## src/rtl/play_speed_pkg.sv

```systemverilog
// Shared types and constants for the playback rate stage: FSM states and
// the 1/F reciprocal table used by the optional interpolator.
package play_speed_pkg;

  typedef enum logic {
    FETCH,
    EMIT
  } state_t;

  localparam int RECIP_SHIFT = 12;
  localparam int RECIP_W     = 13;

  // round(4096 / F), indexed by F-1
  function automatic logic [RECIP_W-1:0] recip_of(input logic [2:0] speed);
    logic [RECIP_W-1:0] r;
    r = 13'd4096;
    case (speed)
      3'd0: r = 13'd4096;
      3'd1: r = 13'd2048;
      3'd2: r = 13'd1365;
      3'd3: r = 13'd1024;
      3'd4: r = 13'd819;
      3'd5: r = 13'd683;
      3'd6: r = 13'd585;
      3'd7: r = 13'd512;
      default: r = 13'd4096;
    endcase
    return r;
  endfunction

endpackage

```

## src/rtl/play_speed_interp.sv

```systemverilog
// Combinational linear interpolator: p + ((c - p) * k * RECIP[F]) >>> 12,
// saturated to the signed sample range.
module play_speed_interp
  import play_speed_pkg::*;
#(
  parameter int SAMPLE_W = 16
) (
  input  logic [SAMPLE_W-1:0] i_prev,
  input  logic [SAMPLE_W-1:0] i_cur,
  input  logic [2:0]          i_phase,
  input  logic [2:0]          i_speed,
  output logic [SAMPLE_W-1:0] o_sample
);

  localparam int PW = 2 * SAMPLE_W + 2;

  logic signed [PW-1:0] prev_ext;
  logic signed [PW-1:0] diff;
  logic signed [PW-1:0] phase_ext;
  logic signed [PW-1:0] recip_ext;
  logic signed [PW-1:0] prod;
  logic signed [PW-1:0] sum;

  assign prev_ext  = {{(PW-SAMPLE_W){i_prev[SAMPLE_W-1]}}, i_prev};
  assign diff      = {{(PW-SAMPLE_W){i_cur[SAMPLE_W-1]}}, i_cur} - prev_ext;
  assign phase_ext = {{(PW-3){1'b0}}, i_phase};
  assign recip_ext = {{(PW-RECIP_W){1'b0}}, recip_of(i_speed)};
  assign prod      = diff * phase_ext * recip_ext;
  assign sum       = prev_ext + (prod >>> RECIP_SHIFT);

  // Saturate when the upper bits are not a pure sign extension
  always_comb begin
    o_sample = sum[SAMPLE_W-1:0];
    if (sum[PW-1:SAMPLE_W-1] != {(PW-SAMPLE_W+1){sum[PW-1]}})
      o_sample = sum[PW-1] ? {1'b1, {(SAMPLE_W-1){1'b0}}}
                           : {1'b0, {(SAMPLE_W-1){1'b1}}};
  end

endmodule

```

## src/rtl/play_speed_ctrl.sv

```systemverilog
// Playback rate stage: splits 32-bit words into two samples and decimates or
// repeats them. Define PLAY_SPEED_INTERP_EN for interpolated slow mode.
module play_speed_ctrl #(
  parameter int SAMPLE_W = 16
) (
  input  logic                  i_clk,
  input  logic                  i_rst,
  input  logic                  i_flush,
  input  logic [2:0]            i_speed,
  input  logic                  i_slow,
  input  logic [2*SAMPLE_W-1:0] i_word,
  input  logic                  i_word_valid,
  output logic                  o_word_ready,
  output logic [SAMPLE_W-1:0]   o_sample,
  output logic                  o_sample_valid,
  input  logic                  i_sample_ready,
  output logic                  o_busy
);

  import play_speed_pkg::*;

  state_t                state_q, state_d;
  logic [2*SAMPLE_W-1:0] word_q, word_d;
  logic                  idx_q, idx_d;
  logic [2:0]            speed_q, speed_d;
  logic                  slow_q, slow_d;
  logic [2:0]            skip_q, skip_d;
  logic [2:0]            phase_q, phase_d;
  logic [SAMPLE_W-1:0]   sample_q, sample_d;
  logic                  valid_q, valid_d;
  logic                  done;
  logic                  can_load;
  logic [SAMPLE_W-1:0]   cur;
  logic [SAMPLE_W-1:0]   slow_val;

  assign cur      = idx_q ? word_q[SAMPLE_W-1:0] : word_q[2*SAMPLE_W-1:SAMPLE_W];
  assign can_load = !valid_q || i_sample_ready;

`ifdef PLAY_SPEED_INTERP_EN
  logic [SAMPLE_W-1:0] prev_q, prev_d;
  logic                have_prev_q, have_prev_d;
  logic [SAMPLE_W-1:0] prev_eff;

  // Without history the first sample interpolates against itself
  assign prev_eff = have_prev_q ? prev_q : cur;

  play_speed_interp #(
    .SAMPLE_W (SAMPLE_W)
  ) u_interp (
    .i_prev   (prev_eff),
    .i_cur    (cur),
    .i_phase  (phase_q),
    .i_speed  (speed_q),
    .o_sample (slow_val)
  );

  always_comb begin
    prev_d      = prev_q;
    have_prev_d = have_prev_q;
    if (done) begin
      prev_d      = cur;
      have_prev_d = 1'b1;
    end
    if (i_flush) have_prev_d = 1'b0;
  end

  always_ff @(posedge i_clk or posedge i_rst) begin
    if (i_rst) begin
      prev_q      <= '0;
      have_prev_q <= 1'b0;
    end else begin
      prev_q      <= prev_d;
      have_prev_q <= have_prev_d;
    end
  end
`else
  assign slow_val = cur;
`endif

  always_comb begin
    state_d  = state_q;
    word_d   = word_q;
    idx_d    = idx_q;
    speed_d  = speed_q;
    slow_d   = slow_q;
    skip_d   = skip_q;
    phase_d  = phase_q;
    sample_d = sample_q;
    valid_d  = valid_q && !i_sample_ready;
    done     = 1'b0;
    case (state_q)
      FETCH: begin
        if (i_word_valid && !i_flush) begin
          word_d  = i_word;
          idx_d   = 1'b0;
          speed_d = i_speed;
          slow_d  = i_slow;
          state_d = EMIT;
        end
      end
      EMIT: begin
        if (slow_q) begin
          if (can_load) begin
            sample_d = slow_val;
            valid_d  = 1'b1;
            if (phase_q == speed_q) begin
              phase_d = '0;
              done    = 1'b1;
            end else begin
              phase_d = phase_q + 3'd1;
            end
          end
        end else if (skip_q != 3'd0) begin
          skip_d = skip_q - 3'd1;
          done   = 1'b1;
        end else if (can_load) begin
          sample_d = cur;
          valid_d  = 1'b1;
          skip_d   = speed_q;
          done     = 1'b1;
        end
        if (done) begin
          if (idx_q) state_d = FETCH;
          else       idx_d   = 1'b1;
        end
      end
      default: state_d = FETCH;
    endcase
    // Flush overrides every handshake decided above
    if (i_flush) begin
      state_d = FETCH;
      skip_d  = '0;
      phase_d = '0;
      valid_d = 1'b0;
    end
  end

  always_ff @(posedge i_clk or posedge i_rst) begin
    if (i_rst) begin
      state_q  <= FETCH;
      word_q   <= '0;
      idx_q    <= 1'b0;
      speed_q  <= '0;
      slow_q   <= 1'b0;
      skip_q   <= '0;
      phase_q  <= '0;
      sample_q <= '0;
      valid_q  <= 1'b0;
    end else begin
      state_q  <= state_d;
      word_q   <= word_d;
      idx_q    <= idx_d;
      speed_q  <= speed_d;
      slow_q   <= slow_d;
      skip_q   <= skip_d;
      phase_q  <= phase_d;
      sample_q <= sample_d;
      valid_q  <= valid_d;
    end
  end

  assign o_sample       = sample_q;
  assign o_sample_valid = valid_q;
  assign o_word_ready   = (state_q == FETCH) && !i_flush;
  assign o_busy         = (state_q != FETCH) || valid_q;

endmodule
```

## config.mk

```make
export PLATFORM = ihp-sg13g2
export DESIGN_NAME = play_speed_ctrl
export DESIGN_NICKNAME = d
export VERILOG_FILES = /design/src/rtl/play_speed_pkg.sv /design/src/rtl/play_speed_interp.sv /design/src/rtl/play_speed_ctrl.sv
export SDC_FILE = /design/constraint.sdc
export NUM_CORES = 1
export LEC_CHECK = 0
export ABC_AREA = 0
export BUFFER_PORTS_ARGS = -buffer_cell sg13g2_buf_2
export CORE_MARGIN = 25
export CORE_UTILIZATION = 54
export CTS_CLUSTER_SIZE = 4
export DETAILED_ROUTE_END_ITERATION = 6
export PLACE_DENSITY = 0.81
export SLEW_MARGIN = 20
export SYNTH_ARGS = -nofsm -noshare
export SYNTH_HDL_FRONTEND = slang
export SYNTH_HIERARCHICAL = 1
export SYNTH_SLANG_ARGS = --single-unit
```

## constraint.sdc

```tcl
create_clock -name i_clk -period 2.2 [get_ports i_clk]
set_input_delay 0.44 -clock i_clk [delete_from_list [all_inputs] [get_ports i_clk]]
set_output_delay 0.44 -clock i_clk [all_outputs]
set_load 0.01 [all_outputs]
```

==> impl_metrics.py, run 1 <==
metrics = {
    "critical_path": {
        "reg2reg_from": "state_q",
        "worstSetupPathType": "register to output port",
        "cp_data_required_time_ns": 1.76,
        "cp-startpoint": "state_q",
        "critPathArrivalTime_ns": 0.90,
        "ff2ff_setup_slack_ns": 1.09,
        "start_kind": "register",
        "critPathCapture": "o_busy",
        "reg2reg_to": "o_sample[4]",
        "reg2reg_depth": 5,
        "endpoint_kind": "output port",
        "crit_fanout": 8,
    },
    "synthesis": {
        "netlist_top_cells_count": "mux2_1, dfrbpq_1, a21oi_1",
        "synth.area.top_cells": "dfrbpq_1, mux2_1, a21oi_1",
        "yosysTopAreaCellShare_pct": 60.1,
        "synth-seq-area-share_pct": 60.1,
        "synth_warnings": 3,
        "syn_inst": 196,
        "yosysMostFrequentCell": "mux2_1",
        "synthFlopType": "dfrbpq_1",
        "avgSynthCellArea_sq_um": 25.4,
        "netlist_area_sq_um": 4970,
        "syn_nets": 237,
        "yosysTopAreaCell": "dfrbpq_1",
        "yosysUniqueCellTypes": 26,
        "synth_seq_cells": 61,
    },
    "power": {
        "leakage_nw": 220,
        "p_per_area_nw_per_um2": 629,
        "total_power_mw": 3.70,
        "vdd_drop_max_mv": 7.96,
    },
    "cells_and_area": {
        "final_core_util_pct": 68.2,
        "layout.nets": 325,
        "num_antenna_cells": 0,
        "fillers": 366,
        "syn2layout_area_growth_pct": 18.3,
        "drive_gt1_share_pct": 29.5,
    },
    "global_routing": {
        "top_usage_layer": "Metal2",
        "antenna_found_initial": 0,
        "grtUsageTotal_pct": 5.54,
        "grt_util_metal2_pct": 14.2,
        "use_metal4_pct": 0,
        "grt_pass1_wl_um": 12600,
        "grt_pass1_vias": 1881,
        "overflow": 0,
        "grt_max_degree": 17,
        "gr-usage-metal3_pct": 8.60,
    },
    "run": {
        "drv_cap": 0,
    },
    "cts": {
        "clock_sinks": 61,
        "root_buffer": "buf_4",
        "cts_buffers": 17,
        "clk_pin_slew_ns": 0.03,
        "ctsResizeCount": 0,
        "post-cts-setup-buffers": 0,
        "clk_latency_ns": 0.33,
        "ctsLongestPathBuffers": 2,
        "holdBufCountCts": 0,
        "htree_levels": 4,
        "tritoncts": "built",
    },
    "timing": {
        "fanout_violations": 1,
        "final-setup-viol-count": 0,
        "rsz0062_at_grt": "no",
        "min_period_ns": 1.34,
        "fin_crit_sh_pct": 60.9,
        "skew_ns": 0.00262,
        "fin_setup_tns_ns": 0,
        "relSlewSlack_pct": 90.2,
        "final-hold-violation-count": 0,
        "report.final.slew_viol_count": 0,
        "max_freq_ghz": 0.747,
        "worst_pin_slew_ns": 0.245,
    },
    "placement": {
        "gp_congestion": 0.555,
        "dp_hpwl_um": 6690,
        "port_buffers": 59,
    },
    "run_status": {
        "outcome": "finished, violations left",
        "violations": "fanout limit",
    },
    "drt": {
        "firstDrtPassIters": 4,
        "ant_nets": 0,
        "wl_per_cell_um": 28.9,
        "drc": 0,
        "wl_um": 8220,
        "vias": 1667,
        "vias_per_cell": 5.85,
        "drt_iter0_markers": 86,
    },
    "floorplan": {
        "die_w_um": 146,
        "core_region_area_sq_um": 8620,
        "initial_core_util_pct": 57.6,
        "die_area_sq_um": 21300,
        "taps": 0,
        "std_cell_rows": 24,
        "fp.dieH_um": 146,
        "boundaryPins": 60,
    },
    "worst_hold_path": {
        "hold_path_class": "input port to register",
    },
}
where the power goes:
| part | switching (mW) | internal, mW | total, mW |
|---|---|---|---|
| Combinational | 0.277 | 0.470 | 0.748 |
| Clock | 0.290 | 0.550 | 0.840 |
| Sequential | 0.144 | 1.97 | 2.11 |
| Total | 0.711 | 2.99 | 3.70 |
cells in the final DEF (no fill, tap or decap):
cell	Yosys	final
buf_8	2	16
mux2_1	69	69
nand2b_2	3	3
nor4_1	2	2
nand3b_1	2	2
buf_4	5	1
inv_1	4	7
nor3_1	2	2
a22oi_1	1	1
or2_1	2	2
nor3_2	1	1
a21oi_1	10	10
a21o_1	2	2
nand3_1	3	3
nor2b_1	3	3
nand4_1	1	1
nor2_2	1	1
xnor2_1	3	3
nand2b_1	2	2
buf_1	0	17
and2_1	1	1
dfrbpq_1	61	61
buf_2	2	62
nand2_1	8	8
or3_1	1	1
o21ai_1	4	4
per-layer routing:
metal   part of all wire [%]  vias to the layer above  routed length (um)
Metal3                    43                        8                3540
Metal5                     0                        -                   0
Metal4                  0.24                        0                  20
Metal2                    57                      728                4660
Metal1                     -                      931                   -
registers in the layout (all words and copies together), names as in the netlist:
name	cells
slow_q	1
state_q	1
phase_q	3
speed_q	3
skip_q	3
word_q	32
o_sample	16
idx_q	1
o_sample_valid	1
critical path, cell delays in order (launching register included):
cell and delay, ns:
dfrbpq_1 0.19, buf_1 0.18, or2_1 0.12, buf_2 0.08
metrics by stage:
stage               setup slack [ns]  hold WS, ns  area [sq um]  cells
finish                         0.861        0.302          5880    285
CTS                            0.851        0.290          5880    285
detailed placement             0.786        0.309          5470    265
global placement               0.832        0.308          5470    265
floorplan                      0.482        0.297          4970    196
global route                   0.802        0.280          5880    285
logic make-up (layout without fill, tap and decap cells):
| logic type | after synthesis | after routing | synth area share, % |
|---|---|---|---|
| AOI/OAI and AO/OA | 17 | 17 | 3.29 |
| buffers and inverters | 14 | 103 | 4.13 |
| xor gates and xnor gates | 3 | 3 | 0.876 |
| muxes | 69 | 69 | 25.2 |
| DFF | 61 | 61 | 60.1 |
| and+or+nand+nor | 32 | 32 | 6.39 |
final cells by class:
class | count | area, sq um | share of cell area, %
clock buffers | 17 | 392 | 6.66
clock inverters | 3 | 16.3 | 0.278
inverters | 4 | 21.8 | 0.370
multi-input cells | 121 | 1780 | 30.2
flip-flops and latches | 61 | 2990 | 50.8
repair buffers | 79 | 686 | 11.7
how the worst min path moves through the flow:
stage / start / endpoint / slack [ns] / depth (start not counted)
after global routing: i_speed[2] / speed_q[2] / 0.28 / 2
after global placement: o_sample[13] / o_sample[13] / 0.31 / 1
final: i_word[11] / word_q[11] / 0.30 / 2
after floorplan: phase_q[2] / phase_q[2] / 0.30 / 2
after detailed placement: o_sample[13] / o_sample[13] / 0.31 / 1
after CTS: i_word[11] / word_q[11] / 0.29 / 2
Power figures use the tool's default switching activity.
==> run 2, diff against run 1 <==
Clock period 2.2 ns to 1.35 ns, I/O delays scaled along.
==> run 2 against run 1 <==
Against the previous run: the run still ends with fanout limit unresolved; register-to-register slack lost 0.83 ns; clock skew grew 0.00064 ns; cell count rose by 0.70%; setup slack lost 0.68 ns; via count increased by 1.3%; cell area increased by 0.40%.
==> impl_metrics.py, run 2 (synthesis results as in run 1) <==
metrics = {
    "critical_path": {
        "ff2ff_setup_slack_ns": 0.26,
        "crit_fanout": 6,
        "endpoint_kind": "output port",
        "path_buf_inv": 2,
        "reg2reg_to": "o_sample[8]",
        "cp_slowest_cell": "dfrbpq_1",
        "reg2reg_depth": 5,
        "critPathTopFamily": "flip-flops",
        "start_kind": "register",
        "worstSetupPathType": "register to output port",
        "reg2reg_from": "state_q",
        "critPathArrivalTime_ns": 0.90,
        "crit_chain": "buf_1 -> or2_1 -> buf_2",
        "critical_path.max_stage_delay_ns": 0.24,
        "cp_data_required_time_ns": 1.08,
        "cp-startpoint": "state_q",
    },
    "timing": {
        "fin_crit_sh_pct": 86.5,
        "whs_ns": 0.130,
        "worst_pin_slew_ns": 0.255,
        "rsz0062_at_grt": "no",
        "skew_ns": 0.00325,
        "worst_slack_ns": 0.182,
        "report.final.slew_viol_count": 0,
        "min_period_ns": 1.17,
        "final-hold-violation-count": 0,
        "fanout_violations": 1,
        "fin_setup_tns_ns": 0,
        "max_freq_ghz": 0.856,
        "relSlewSlack_pct": 89.8,
        "final-setup-viol-count": 0,
    },
    "power": {
        "seqPwrFrac_pct": 57.0,
        "clkPwrFrac_pct": 22.8,
        "swShare_pct": 19.2,
        "p_int_mw": 4.88,
        "p_per_area_nw_per_um2": 1020,
        "power.switching_mw": 1.16,
        "vdd_drop_max_mv": 6.79,
        "combPwrFrac_pct": 20.2,
        "leakage_nw": 214,
        "total_power_mw": 6.04,
    },
    "floorplan": {
        "std_cell_rows": 24,
        "boundaryPins": 60,
        "core_region_area_sq_um": 8620,
        "die_w_um": 146,
        "die_area_sq_um": 21300,
        "fp.dieH_um": 146,
        "initial_core_util_pct": 57.6,
        "taps": 0,
    },
    "cells_and_area": {
        "design_area_sq_um": 5900,
        "largest_reg_flops": 32,
        "syn2layout_area_growth_pct": 18.8,
        "fillers": 399,
        "layoutNonFillerInstCount": 287,
        "final_core_util_pct": 68.5,
        "final_common_cell": "mux2_1",
        "layout_common_cells": "mux2_1, buf_2, dfrbpq_1",
        "drive_gt1_share_pct": 31.0,
        "top_register": "word_q",
        "layout.nets": 327,
        "num_antenna_cells": 0,
    },
    "run": {
        "drv_cap": 0,
    },
    "worst_hold_path": {
        "worstHoldPathCells": 2,
        "min-delay-start": "i_word[6]",
        "hold-path-endpoint": "word_q[6]",
        "hold_path_class": "input port to register",
    },
    "global_routing": {
        "antenna_found_initial": 0,
        "grt_pass1_wl_um": 12700,
        "overflow": 0,
        "grt_max_degree": 17,
        "grt_pass1_vias": 1834,
        "grtUsageTotal_pct": 5.56,
    },
    "drt": {
        "firstDrtPassIters": 4,
        "wl_um": 8250,
        "drc": 0,
        "wl_per_cell_um": 28.7,
        "route.layer.metal2.wl_um": 4650,
        "wl_metal4_um": 55,
        "vias": 1688,
        "dr_wl_metal3_um": 3540,
        "vias_per_cell": 5.88,
        "drt_iter0_markers": 129,
        "highest-signal-layer": "Metal4",
        "ant_nets": 0,
    },
    "placement": {
        "placed_cells": 267,
        "place_area_sq_um": 5500,
        "port_buffers": 59,
        "dp_slack_ns": 0.201,
        "gp_congestion": 0.543,
        "dp_hpwl_um": 6510,
    },
    "cts": {
        "tritoncts": "built",
        "htree_levels": 4,
        "holdBufCountCts": 0,
        "clk_latency_ns": 0.33,
        "ctsLongestPathBuffers": 2,
        "post-cts-setup-buffers": 0,
        "clk_pin_slew_ns": 0.03,
        "cts_buffers": 17,
        "ctsResizeCount": 0,
        "root_buffer": "buf_4",
        "clock_sinks": 61,
    },
    "run_status": {
        "outcome": "finished, violations left",
        "violations": "fanout limit",
    },
}
run 2: final cells by class:
cell class | instances | area, sq um | area share, %
clock buffer | 17 | 392 | 6.64
inverter | 4 | 23.6 | 0.400
timing repair buffer | 81 | 708 | 12.0
clock inverter | 3 | 16.3 | 0.277
sequential | 61 | 2990 | 50.6
multi-input combinational | 121 | 1780 | 30.1
run 2: power groups by stage:
stage | combinational, mW | clock (mW) | sequential [mW]
final | 1.22 | 1.38 | 3.44
after global routing | 1.34 | 1.47 | 3.50
after CTS | 1.24 | 1.39 | 3.46
after detailed placement | 1.23 | 0 | 3.48
after global placement | 1.20 | 0 | 3.47
after floorplan | 0.897 | 0 | 3.43
run 2: worst max-delay path by stage:
| stage | end | slack, ns | cells past startpoint |
|---|---|---|---|
| after CTS | o_busy | 0.17 | 3 |
| after global routing | o_busy | 0.11 | 3 |
| after detailed placement | word_q[12] | 0.20 | 5 |
| final | o_busy | 0.18 | 3 |
| after floorplan | idx_q | 0.35 | 1 |
| after global placement | word_q[12] | 0.22 | 5 |
run 2: layer usage:
metal   track usage, %  vias to the layer above
Metal2            14.6                      750
Metal5               0                        -
Metal3            8.40                        6
Metal4               0                        0
Metal1               -                      932
==> run 3, diff against run 2 <==
Settings changed: ABC_AREA 0 to 1, CORE_UTILIZATION 54 to 55, PLACE_DENSITY 0.81 to 0.82.
==> run 3 against run 2 <==
Against the previous run: the flow still finishes with violations (fanout limit); sequential share of layout area down 0.98 points; clock power about the same; cell area grew 2.0%; register-to-register slack worse by 0.08 ns; setup slack lost 0.0028 ns; clock skew about the same; wire length rose by 3.8%; count of clock-buffer cells in the layout unchanged; sequential power down 1%; global-route usage up 0.33 points; fmax shrank 0.24%; largest cell class unchanged; highest routed layer unchanged.
==> impl_metrics.py, run 3 <==
metrics = {
    "run_status": {
        "outcome": "finished, violations left",
        "violations": "fanout limit",
    },
    "floorplan": {
        "initial_core_util_pct": 58.1,
        "die_w_um": 145,
        "taps": 0,
        "std_cell_rows": 24,
        "boundaryPins": 60,
        "die_area_sq_um": 21100,
        "fp.dieH_um": 145,
        "core_region_area_sq_um": 8580,
    },
    "placement": {
        "dp_hpwl_um": 6790,
        "placed_cells": 327,
        "port_buffers": 59,
        "gp_congestion": 0.506,
    },
    "critical_path": {
        "ff2ff_setup_slack_ns": 0.18,
        "cp-startpoint": "skip_q[1]",
        "critPathArrivalTime_ns": 1.37,
        "critical_path.max_stage_delay_ns": 0.24,
        "cp_data_required_time_ns": 1.55,
        "start_kind": "register",
        "critPathCapture": "o_sample[8]",
        "crit_fanout": 8,
        "reg2reg_to": "o_sample[8]",
        "crit_chain": "nor3_2 -> o21ai_1 -> nor2_2 -> buf_1 -> nor2_1 -> a21oi_2",
        "cp_slowest_cell": "buf_1",
        "reg2reg_from": "skip_q[1]",
        "worstSetupPathType": "register to register",
        "reg2reg_depth": 6,
        "endpoint_kind": "register",
    },
    "synthesis": {
        "synth_warnings": 3,
        "synth.area.top_cells": "dfrbpq_1, mux2_1, o21ai_1",
        "yosysUniqueCellTypes": 21,
        "yosysMostFrequentCell": "dfrbpq_1",
        "synth-seq-area-share_pct": 60.0,
        "synthFlopType": "dfrbpq_1",
        "syn_nets": 291,
        "yosysTopAreaCell": "dfrbpq_1",
        "syn_inst": 250,
        "netlist_area_sq_um": 4980,
        "yosysTopAreaCellShare_pct": 60.0,
        "synth_seq_cells": 61,
        "avgSynthCellArea_sq_um": 19.9,
        "netlist_top_cells_count": "dfrbpq_1, mux2_1, nand2_1",
    },
    "timing": {
        "min_period_ns": 1.17,
        "fin_setup_tns_ns": 0,
        "max_freq_ghz": 0.854,
        "skew_ns": 0.00344,
        "worst_pin_slew_ns": 0.237,
        "relSlewSlack_pct": 90.6,
        "final-setup-viol-count": 0,
        "rsz0062_at_grt": "no",
        "report.final.slew_viol_count": 0,
        "fin_crit_sh_pct": 86.7,
        "whs_ns": 0.0892,
        "fanout_violations": 1,
        "final-hold-violation-count": 0,
    },
    "cts": {
        "tritoncts": "built",
        "htree_levels": 4,
        "holdBufCountCts": 0,
        "root_buffer": "buf_4",
        "ctsResizeCount": 0,
        "cts_buffers": 17,
        "clk_pin_slew_ns": 0.03,
        "clk_latency_ns": 0.33,
        "post-cts-setup-buffers": 0,
        "clock_sinks": 61,
        "ctsLongestPathBuffers": 2,
    },
    "drt": {
        "vias": 1928,
        "drc": 0,
        "wl_um": 8560,
        "drt_iter0_markers": 130,
        "vias_per_cell": 5.56,
        "wl_per_cell_um": 24.7,
        "firstDrtPassIters": 4,
        "ant_nets": 0,
    },
    "cells_and_area": {
        "layout_common_cells": "buf_2, dfrbpq_1, mux2_1",
        "multiInputGateArea_sq_um": 1730,
        "final_core_util_pct": 70.2,
        "top_register": "word_q",
        "fillers": 389,
        "drive_gt1_share_pct": 28.2,
        "largest_reg_flops": 32,
        "syn2layout_area_growth_pct": 20.8,
        "layout.nets": 387,
        "layoutNonFillerInstCount": 347,
        "num_antenna_cells": 0,
        "seq_area_sq_um": 2990,
        "final_common_cell": "buf_2",
    },
    "global_routing": {
        "antenna_found_initial": 0,
        "grt_pass1_wl_um": 13600,
        "grtUsageTotal_pct": 5.89,
        "overflow": 0,
        "grt_max_degree": 17,
        "grt_pass1_vias": 2068,
    },
    "worst_hold_path": {
        "hold_path_class": "input port to register",
    },
    "power": {
        "p_per_area_nw_per_um2": 991,
        "leakage_nw": 204,
        "vdd_drop_max_mv": 9.51,
        "total_power_mw": 5.97,
    },
    "run": {
        "drv_cap": 0,
    },
}
run 3: cell count changes in the layout (fill, tap and decap cells not counted), sizes merged, moves of 6 or more:
cell	before	now
a21oi	10	21
buf	98	104
inv	7	23
mux2	69	31
nand2	8	29
nand2b	5	13
nor2	1	24
o21ai	4	25
run 3: cells by family (layout without fill, tap and decap cells):
logic type	count (synthesis)	after routing	share of synthesized area, %
AOI/OAI and AO/OA	46	46	9.46
xor gates and xnor gates	6	6	1.75
buffers and inverters	30	127	5.24
DFF	61	61	60.0
muxes	31	31	11.3
and+or+nand+nor	76	76	12.3
run 3: worst max-delay path, delay by kind of cell (launching register included):
kind / cells / cell delay [ns]
AOI/OAI and AO/OA: 2 / 0.19
DFF: 1 / 0.21
buffers and inverters: 1 / 0.24
and+or+nand+nor: 3 / 0.41
run 3: stage by stage:
step | cell area [sq um] | worst slack (ns)
4_1_cts | 6020 | 0.172
6_report | 6020 | 0.179
2_1_floorplan | 4990 | 0.345
5_1_grt | 6020 | 0.0588
3_3_place_gp | 5610 | 0.222
3_5_place_dp | 5610 | 0.185
run 3: final cells by class:
cell class                      count  share of cell area, %
Sequential cell                    61                   49.6
Multi-Input combinational cell    159                   28.8
Timing Repair Buffer               87                   12.9
Clock buffer                       17                   6.51
Inverter                           20                   1.87
Clock inverter                      3                  0.271
run 3: worst min-delay path by stage:
| stage | startpoint | end | slack, ns | depth (start not counted) |
|---|---|---|---|---|
| 2_1_floorplan | word_q[27] | word_q[27] | 0.27 | 2 |
| 3_3_place_gp | word_q[27] | word_q[27] | 0.28 | 2 |
| 3_5_place_dp | word_q[27] | word_q[27] | 0.29 | 2 |
| 4_1_cts | i_flush | o_sample_valid | 0.08 | 2 |
| 5_1_grt | i_flush | o_sample_valid | 0.06 | 2 |
| 6_report | i_flush | o_sample_valid | 0.09 | 2 |
run 3: metal layers:
metal / up-vias / wire (um) / global-route usage (%)
Metal3: 22 / 3590 / 8.79
Metal1: 1071 / - / -
Metal4: 0 / 103 / 0
Metal5: - / 0 / 0
Metal2: 835 / 4870 / 15.6
run 3: power breakdown:
group	internal, mW	switching (mW)
sequential	3.17	0.216
clock	0.897	0.495
combinational	0.578	0.610
total	4.65	1.32
